--- src/rtl/tfpga_rst_seq_pkg.sv ---
// tfpga_rst_seq_pkg: sequencer state encoding and default timing constants
package tfpga_rst_seq_pkg;

    typedef enum logic [2:0] {
        PLL_RST,
        WAIT_LOCK,
        STABLE,
        RELEASE,
        RUN,
        FAIL
    } seq_state_t;

    localparam int DEF_LOCK_STABLE_CYCLES  = 1024;
    localparam int DEF_LOCK_TIMEOUT_CYCLES = 65536;
    localparam int DEF_PLL_RST_CYCLES      = 16;
    localparam int DEF_STAGE_GAP_CYCLES    = 64;
    localparam int DEF_NUM_STAGES          = 3;
    localparam int DEF_MAX_RETRIES         = 4;

    function automatic int max2(input int a, input int b);
        return (a > b) ? a : b;
    endfunction

endpackage

--- src/rtl/tfpga_sync2.sv ---
// tfpga_sync2: two-flop synchronizer, asynchronously cleared to 0
module tfpga_sync2 (
    input  logic i_clk,
    input  logic i_rst_n,
    input  logic i_d,
    output logic o_q
);

    logic r_meta;
    logic r_q;

    always_ff @(posedge i_clk or negedge i_rst_n) begin
        if (!i_rst_n) begin
            r_meta <= 1'b0;
            r_q    <= 1'b0;
        end else begin
            r_meta <= i_d;
            r_q    <= r_meta;
        end
    end

    assign o_q = r_q;

endmodule

--- src/rtl/tfpga_clk_rst_seq.sv ---
// tfpga_clk_rst_seq: PLL reset/retry, lock qualification and ordered domain reset release
module tfpga_clk_rst_seq
    import tfpga_rst_seq_pkg::*;
#(
    parameter int LOCK_STABLE_CYCLES  = DEF_LOCK_STABLE_CYCLES,
    parameter int LOCK_TIMEOUT_CYCLES = DEF_LOCK_TIMEOUT_CYCLES,
    parameter int PLL_RST_CYCLES      = DEF_PLL_RST_CYCLES,
    parameter int STAGE_GAP_CYCLES    = DEF_STAGE_GAP_CYCLES,
    parameter int NUM_STAGES          = DEF_NUM_STAGES,
    parameter int MAX_RETRIES         = DEF_MAX_RETRIES
) (
    input  logic                  sys_clk,
    input  logic                  sys_rst_n,
    input  logic                  pll_locked,
    input  logic                  sw_reseq,
    input  logic                  sw_clear_fail,
    output logic                  pll_reset,
    output logic [NUM_STAGES-1:0] domain_rst_n,
    output logic                  ready,
    output logic                  fail,
    output logic [7:0]            lock_loss_cnt
);

    // One counter serves every timed phase, so it is sized for the longest one.
    localparam int CNT_MAX = max2(max2(LOCK_STABLE_CYCLES, LOCK_TIMEOUT_CYCLES),
                                  max2(PLL_RST_CYCLES, STAGE_GAP_CYCLES));
    localparam int CW = $clog2(CNT_MAX + 1);
    localparam int RW = $clog2(MAX_RETRIES + 1);
    localparam logic [CW-1:0]         RST_LAST  = CW'(PLL_RST_CYCLES - 1);
    localparam logic [CW-1:0]         TMO_LAST  = CW'(LOCK_TIMEOUT_CYCLES - 1);
    localparam logic [CW-1:0]         STB_LAST  = CW'(LOCK_STABLE_CYCLES - 1);
    localparam logic [CW-1:0]         GAP_LAST  = CW'(STAGE_GAP_CYCLES - 1);
    localparam logic [RW-1:0]         RETRY_MAX = RW'(MAX_RETRIES);
    localparam logic [NUM_STAGES-1:0] DOM_FIRST = NUM_STAGES'(1);

    seq_state_t            r_state, w_state_nx;
    logic [CW-1:0]         r_cnt, w_cnt_nx;
    logic [RW-1:0]         r_retry, w_retry_nx;
    logic [NUM_STAGES-1:0] r_dom, w_dom_nx, w_dom_shift;
    logic                  r_pll_reset, r_ready, r_fail;
    logic [7:0]            r_loss;
    logic                  w_lock_s, w_loss, w_reseq;

    tfpga_sync2 u_lock_sync (
        .i_clk   (sys_clk),
        .i_rst_n (sys_rst_n),
        .i_d     (pll_locked),
        .o_q     (w_lock_s)
    );

    assign w_loss      = !w_lock_s && (r_state inside {RELEASE, RUN});
    assign w_reseq     = sw_reseq && !(r_state inside {PLL_RST, FAIL});
    assign w_dom_shift = (r_dom << 1) | DOM_FIRST;

    always_comb begin
        w_state_nx = r_state;
        w_cnt_nx   = r_cnt + 1'b1;
        w_retry_nx = r_retry;
        w_dom_nx   = r_dom;
        case (r_state)
            PLL_RST: begin
                if (r_cnt == RST_LAST) begin
                    w_state_nx = WAIT_LOCK;
                    w_cnt_nx   = '0;
                end
            end
            WAIT_LOCK: begin
                if (w_lock_s) begin
                    w_state_nx = STABLE;
                    w_cnt_nx   = '0;
                end else if (r_cnt == TMO_LAST) begin
                    w_retry_nx = r_retry + 1'b1;
                    w_state_nx = (w_retry_nx == RETRY_MAX) ? FAIL : PLL_RST;
                    w_cnt_nx   = '0;
                end
            end
            STABLE: begin
                if (!w_lock_s) begin
                    w_state_nx = WAIT_LOCK;
                    w_cnt_nx   = '0;
                end else if (r_cnt == STB_LAST) begin
                    w_retry_nx = '0;
                    w_dom_nx   = DOM_FIRST;
                    w_state_nx = (NUM_STAGES == 1) ? RUN : RELEASE;
                    w_cnt_nx   = '0;
                end
            end
            RELEASE: begin
                if (r_cnt == GAP_LAST) begin
                    w_dom_nx   = w_dom_shift;
                    w_state_nx = (&w_dom_shift) ? RUN : RELEASE;
                    w_cnt_nx   = '0;
                end
            end
            RUN: w_cnt_nx = '0;
            FAIL: begin
                w_cnt_nx = '0;
                if (sw_clear_fail) begin
                    w_state_nx = PLL_RST;
                    w_retry_nx = '0;
                end
            end
            default: w_state_nx = PLL_RST;
        endcase
        // Lock loss and software re-sequence share one path back to PLL reset.
        if (w_loss || w_reseq) begin
            w_state_nx = PLL_RST;
            w_cnt_nx   = '0;
            w_dom_nx   = '0;
        end
    end

    always_ff @(posedge sys_clk or negedge sys_rst_n) begin
        if (!sys_rst_n) begin
            r_state     <= PLL_RST;
            r_cnt       <= '0;
            r_retry     <= '0;
            r_dom       <= '0;
            r_pll_reset <= 1'b1;
            r_ready     <= 1'b0;
            r_fail      <= 1'b0;
            r_loss      <= '0;
        end else begin
            r_state     <= w_state_nx;
            r_cnt       <= w_cnt_nx;
            r_retry     <= w_retry_nx;
            r_dom       <= w_dom_nx;
            r_pll_reset <= (w_state_nx == PLL_RST) || (w_state_nx == FAIL);
            r_ready     <= w_state_nx == RUN;
            r_fail      <= w_state_nx == FAIL;
            r_loss      <= (w_loss && r_loss != 8'hFF) ? r_loss + 1'b1 : r_loss;
        end
    end

    assign pll_reset     = r_pll_reset;
    assign domain_rst_n  = r_dom;
    assign ready         = r_ready;
    assign fail          = r_fail;
    assign lock_loss_cnt = r_loss;

endmodule

--- config.mk ---
export PLATFORM = ihp-sg13g2
export DESIGN_NAME = tfpga_clk_rst_seq
export DESIGN_NICKNAME = d
export VERILOG_FILES = /design/src/rtl/tfpga_rst_seq_pkg.sv /design/src/rtl/tfpga_sync2.sv /design/src/rtl/tfpga_clk_rst_seq.sv
export SDC_FILE = /design/constraint.sdc
export NUM_CORES = 1
export LEC_CHECK = 0
export BUFFER_PORTS_ARGS = -buffer_cell sg13g2_buf_2
export CAP_MARGIN = 40
export CORE_UTILIZATION = 55
export CTS_CLUSTER_DIAMETER = 100
export CTS_CLUSTER_SIZE = 5
export DETAILED_ROUTE_END_ITERATION = 10
export PLACE_DENSITY = 0.77
export SLEW_MARGIN = 20
export SYNTH_ARGS = -nofsm -noshare
export SYNTH_HDL_FRONTEND = slang
export SYNTH_HIERARCHICAL = 1
export SYNTH_SLANG_ARGS = --single-unit
--- constraint.sdc ---
create_clock -name sys_clk -period 1.8 [get_ports sys_clk]
set_clock_uncertainty 0.05 [all_clocks]
set_input_delay 0.18 -clock sys_clk [delete_from_list [all_inputs] [get_ports sys_clk]]
set_output_delay 0.18 -clock sys_clk [all_outputs]
set_load 0.03 [all_outputs]
==> results of run 1 <==
==> flip-flops by register name, indices dropped and copies added (netlist names) <==
name                cells
r_retry                 3
r_state                 3
pll_reset               1
r_cnt                  17
domain_rst_n            3
lock_loss_cnt           8
fail                    1
u_lock_sync/o_q         1
ready                   1
u_lock_sync/r_meta      1
==> stage by stage <==
stage | power [mW] | std cells | worst slack, ns | hold WS [ns] | area (µm²)
finish | 2.218 | 266 | 0.2555 | 0.1371 | 4164
global route | 2.331 | 266 | 0.1607 | 0.1228 | 4164
CTS | 2.235 | 266 | 0.2684 | 0.1319 | 4164
detailed placement | 1.867 | 255 | 0.2597 | 0.1415 | 4012
global placement | 1.853 | 255 | 0.3547 | 0.1350 | 4012
floorplan | 1.741 | 229 | 0.4075 | 0.1336 | 3798
==> how the worst max path moves through the flow <==
| stage | startpoint | slack [ns] | end | cells past startpoint |
|---|---|---|---|---|
| floorplan | r_cnt[0]$_DFF_PN0_ | 0.41 | pll_reset$_DFF_PN1_ | 6 |
| global placement | r_cnt[0]$_DFF_PN0_ | 0.35 | domain_rst_n[1]$_DFFE_PN0P_ | 6 |
| detailed placement | r_cnt[0]$_DFF_PN0_ | 0.26 | domain_rst_n[1]$_DFFE_PN0P_ | 6 |
| CTS | r_cnt[0]$_DFF_PN0_ | 0.27 | domain_rst_n[1]$_DFFE_PN0P_ | 6 |
| global route | r_cnt[0]$_DFF_PN0_ | 0.16 | r_cnt[16]$_DFF_PN0_ | 6 |
| finish | r_cnt[0]$_DFF_PN0_ | 0.26 | domain_rst_n[1]$_DFFE_PN0P_ | 6 |
==> worst max-delay path: cells and delay by family, from the launching register on <==
family | cells | cell delay (ns)
and+or+nand+nor | 4 | 0.84
DFF | 1 | 0.24
AOI/OAI and AO/OA | 1 | 0.13
muxes | 1 | 0.18
==> logic make-up (layout without fill, tap and decap cells) <==
family	after synthesis	count (layout)	share of synthesized area, %
flops	39	39	50.31
simple gates	118	118	28.76
xor+xnor	21	21	8.027
mux	3	3	1.433
compound gates	32	32	8.599
buf+inv	16	53	2.867
==> area by class of cell <==
cell class | count | area share [%]
clock buffer | 9 | 3.137
clock inverter | 1 | 0.1307
inverter | 9 | 1.176
multi-input combinational | 174 | 42.70
sequential | 39 | 45.88
timing repair buffer | 34 | 6.972
==> routing by layer <==
metal   track usage (%)  up-vias
Metal1                -      897
Metal5                0        -
Metal2            15.52      740
Metal4                0        2
Metal3            9.974       25
==> cells in the final DEF (no fill, tap or decap), drive strengths merged, types with 10 or more instances in the layout <==
cell type / netlist / final
buf: 7 / 42
dfrbpq: 39 / 39
nor2: 32 / 32
nand2: 15 / 15
a21oi: 15 / 15
nand3: 12 / 12
xor2: 11 / 11
inv: 9 / 10
o21ai: 10 / 10
and2: 10 / 10
xnor2: 10 / 10
==> power by group <==
part           switching, mW  internal [mW]
logic                  0.269          0.187
clock network          0.178          0.184
registers             0.0789           1.32
==> flow_summary.ini, run 1 <==
[run_status]
status = complete, no violations

[critical_path]
crit_slowest_cell = nand4_1
reg2reg_from = r_cnt[0]$_DFF_PN0_
cp-end-kind = flop
slowest_delay_ns = 0.30
r2r_slack_ns = 0.26
cp_common_cell = nand4_1
worstReg2RegEnd = domain_rst_n[1]$_DFFE_PN0P_
critPathLaunchType = flop
crit_chain = nand4_1 -> nor4_2 -> nand4_1 -> a21oi_2 -> mux2_1 -> nor2b_1
arrival_ns = 1.60
ff2ff_path_depth = 6
required_ns = 1.86
crit_type = reg2reg
crit_fanout = 6

[floorplan]
io_pins = 19
initial_utilization_pct = 57.95
core_um2 = 6554
nWellTaps = 0
die_h_um = 118.1
die_w_um = 118.1
fp-row-count = 21
dieArea_um2 = 13950

[drt]
viasPerCell = 6.256
dr.pass1.iters = 4
wl_metal2_um = 3062
route.detailed.drc = 0
routed_wl_um = 5704
top_layer = Metal5
routedWlPerCell_um = 21.44
drt_iter0_drc = 69
vias = 1664
metal4_length_um = 98
ant_nets = 0
metal3_length_um = 2520

[layout]
drive_gt1_share_pct = 12.78
fin_util_pct = 63.54
multi_input_area_um2 = 1778
fillers = 333
regArea_um2 = 1911
nets = 272
antennaDiodeCount = 0
areaGrowthSynthToFinish_pct = 9.651

[clocking]
cts_tree = done
cts_made_buffers = 9
insertion_delay_ns = 0.22
cts_resized = 0
cts.sinks = 39
hold_buffers = 1
clockRootBuffer = buf_4
clk_pin_slew_worst_paths_ns = 0.04
cts_setup_buffers = 0
cts_buffer_depth = 2
h-tree-depth = 3

[yosys]
dominantRegCellSynth = dfrbpq_1
yosysWarnings = 4
yosysMostFrequentCell = dfrbpq_1
mappedNetlistArea_um2 = 3798
synth_area_leaders = dfrbpq_1, nor2_1, xor2_1
synth.distinct_cells = 33
ys_seq_area_share_pct = 50.31
synthCells = 229
synth.ff_latch_count = 39
synth_top_area_share_pct = 50.31
synthesis.nets = 234
synth.avg_cell_area_um2 = 16.58
synth_common_cells = dfrbpq_1, nor2_1, nand2_1, a21oi_1, nand3_1
synth_largest_area_cell = dfrbpq_1

[sta]
fin_tns_setup_ns = 0
slew_viol_final = 0
slew_headroom_pct = 87.32
final-setup-viol-count = 0
fin_crit_sh_pct = 85.80
max_freq_mhz = 647.5
rsz0062_at_grt = false
period_minus_slack_ns = 1.544
drv_fanout = 0
finalHoldViolations = 0
tightest_slew_ns = 0.3180

[power_and_ir_drop]
p_leak_nw = 171.6
power.density_cell_area_nw_per_um2 = 532.7
ir_drop_uv = 3989

[grt]
grt_max_degree = 9
antenna_found_initial = 0
grt_pass1_vias = 1687
grt_usage_pct = 6.203
grt_pass1_wl_um = 9828
grt.overflow.total = 0

[place]
dp_hpwl_um = 4469
place.gp.congestion = 0.4907
numPortBuffers = 18

[flow_run]
drv_cap = 0

[hold_path]
holdCritPathClass = in2async
(Power assumes the default switching activity.)
==> run 2: changes to the inputs <==
PLACE_DENSITY = 0.76   (was 0.77)
SYNTH_HIERARCHICAL = default   (was 1)
==> run 2 against run 1 <==
Compared with the run above:
- final area increased by 0.61%
- sequential cell count unchanged
- sequential power about the same
- clock-buffer cell count unchanged
- via count up 2.5%
- critical path type unchanged
- highest routed layer is now Metal4
==> flow_summary.ini, run 2 <==
[sta]
finalHoldViolations = 0
drv_fanout = 0
max_freq_mhz = 650.0
rsz0062_at_grt = false
final-setup-viol-count = 0
slew_headroom_pct = 87.44
fin_crit_sh_pct = 85.47
fin_tns_setup_ns = 0
slew_viol_final = 0
tightest_slew_ns = 0.3149
period_minus_slack_ns = 1.538

[floorplan]
dieArea_um2 = 14160
initial_utilization_pct = 58.51
nWellTaps = 0
core_um2 = 6630
die_w_um = 119.0
fp-row-count = 21
die_h_um = 119.0
io_pins = 19

[drt]
routedWlPerCell_um = 22.06
vias = 1705
drt_iter0_drc = 107
route.detailed.drc = 0
dr.pass1.iters = 4
routed_wl_um = 5979
viasPerCell = 6.292
ant_nets = 0

[power_and_ir_drop]
ir_drop_uv = 4200
p_leak_nw = 172.8
power.density_cell_area_nw_per_um2 = 504.4

[grt]
grt_usage_pct = 6.283
antenna_found_initial = 0
grt.overflow.total = 0
grt_pass1_vias = 1690
grt_max_degree = 9
grt_pass1_wl_um = 9849

[yosys]
synth_common_cells = dfrbpq_1, nor2_1, nand2_1, nand3_1
synth_area_leaders = dfrbpq_1, nor2_1, xor2_1
synth.avg_cell_area_um2 = 16.51
synth_top_area_share_pct = 49.25
synth.ff_latch_count = 39
yosysWarnings = 1
synthesis.nets = 240
yosysMostFrequentCell = dfrbpq_1
dominantRegCellSynth = dfrbpq_1
synth_largest_area_cell = dfrbpq_1
synth.distinct_cells = 28
synthCells = 235
mappedNetlistArea_um2 = 3879
ys_seq_area_share_pct = 49.25

[place]
dp_hpwl_um = 4582
placed_area_um2 = 4037
numPortBuffers = 18
place.gp.congestion = 0.4957

[layout]
top_register = r_cnt
drive_gt1_share_pct = 11.44
fin_area_um2 = 4189
antennaDiodeCount = 0
nets = 277
mostFrequentLayoutCells = dfrbpq_1, nor2_1, buf_2
final_common_cell = dfrbpq_1
largest_register_ffs = 17
fillers = 334
areaGrowthSynthToFinish_pct = 7.998

[critical_path]
crit_slowest_cell = nor3_1
cp-end-kind = flop
crit_type = reg2reg
crit_fanout = 5
crit_chain = nor3_1 -> nand3_1 -> nor3_1 -> a221oi_1 -> and3_1 -> nor3_1
arrival_ns = 1.58
slowest_delay_ns = 0.25
cp_common_cell = nor3_1
critPathLaunchType = flop
required_ns = 1.85

[clocking]
h-tree-depth = 3
cts_buffer_depth = 2
cts_tree = done
clockRootBuffer = buf_4
cts_made_buffers = 9
cts.sinks = 39
cts_setup_buffers = 0
clk_pin_slew_worst_paths_ns = 0.04
insertion_delay_ns = 0.23

[run_status]
status = complete, no violations

[flow_run]
drv_cap = 0

[hold_path]
holdCritPathClass = reg2reg
==> run 2: cell types whose count changed after synthesis, moves of 2 or more <==
cell     previous run  this run
o21ai_1            10        13
nand2_1            15        17
nor4_1              5         1
mux2_1              3         0
nand3_1            12        15
and2_1             10        12
xor2_1             11        13
nor2_1             32        28
buf_8               0         3
nor2b_1             7         5
a21oi_1            14        12
and4_1              2         7
a22oi_1             1         4
nor3_1              6         9
==> run 2: cell families after synthesis <==
logic type      synth area share [%]
compound gates                 9.070
xor+xnor                       8.232
buf+inv                        4.584
flops                          49.25
simple gates                   28.86
==> run 2: cell type report <==
type | instances | area [µm²] | share of cell area (%)
Clock inverter | 1 | 5.443 | 0.1299
Clock buffer | 9 | 130.6 | 3.118
Multi-Input combinational cell | 177 | 1791 | 42.75
Inverter | 10 | 54.43 | 1.299
Sequential cell | 39 | 1911 | 45.60
Timing Repair Buffer | 35 | 297.6 | 7.103
==> run 2: power by group <==
group / internal [mW] / switching, mW / total (mW)
sequential: 1.34 / 0.0776 / 1.42
clock: 0.184 / 0.181 / 0.365
combinational: 0.141 / 0.191 / 0.331
total: 1.66 / 0.449 / 2.11
==> run 2: what timing repair did <==
| item | CTS | global route |
|---|---|---|
| hold endpoints to repair | 1 | 0 |
| gates resized for setup | 0 | 0 |
| endpoints found under the setup margin | 0 | 0 |
| hold buffers | 1 | 0 |
==> run 2: layer usage <==
| metal | wire, µm | part of all wire [%] | track usage, % | vias to the layer above |
|---|---|---|---|---|
| Metal5 | 0 | 0 | 0 | - |
| Metal4 | 148 | 2.5 | 0 | 0 |
| Metal3 | 2593 | 43 | 9.581 | 29 |
| Metal2 | 3236 | 54 | 16.39 | 761 |
| Metal1 | - | - | - | 915 |
==> run 2: through the flow <==
| stage | hold slack (ns) | instances | util [%] | power [mW] | setup slack (ns) |
|---|---|---|---|---|---|
| after floorplan | 0.1336 | 235 | - | 1.660 | 0.4560 |
| after global placement | 0.1346 | 260 | 60.89 | 1.749 | 0.3676 |
| after detailed placement | 0.1342 | 260 | 60.89 | 1.757 | 0.3116 |
| after CTS | 0.1449 | 271 | 63.19 | 2.123 | 0.3003 |
| after global routing | 0.1358 | 271 | 63.19 | 2.214 | 0.08410 |
| final | 0.1445 | 271 | 63.19 | 2.113 | 0.2616 |
==> run 2: worst paths after layout <==
| path | startpoint | depth (start not counted) | slack [ns] | endpoint |
|---|---|---|---|---|
| max | r_cnt[13]$_DFF_PN0_ | 6 | 0.26 | pll_reset$_DFF_PN1_ |
| min | u_lock_sync.r_meta$_DFF_PN0_ | 0 | 0.14 | u_lock_sync.o_q$_DFF_PN0_ |
| max reg2reg | r_cnt[13]$_DFF_PN0_ | 6 | 0.26 | pll_reset$_DFF_PN1_ |
| min reg2reg | u_lock_sync.r_meta$_DFF_PN0_ | 0 | 0.14 | u_lock_sync.o_q$_DFF_PN0_ |
| max in group asynchronous | sys_rst_n | 3 | 1.08 | r_retry[0]$_DFFE_PN0P_ |
| min in group asynchronous | sys_rst_n | 1 | 0.16 | r_cnt[0]$_DFF_PN0_ |
==> run 2: critical path: cells and delay by family, from the launching register on <==
family / cells / cell delay (ns)
AOI/OAI and AO/OA: 1 / 0.21
and+or+nand+nor: 5 / 0.91
DFF: 1 / 0.23
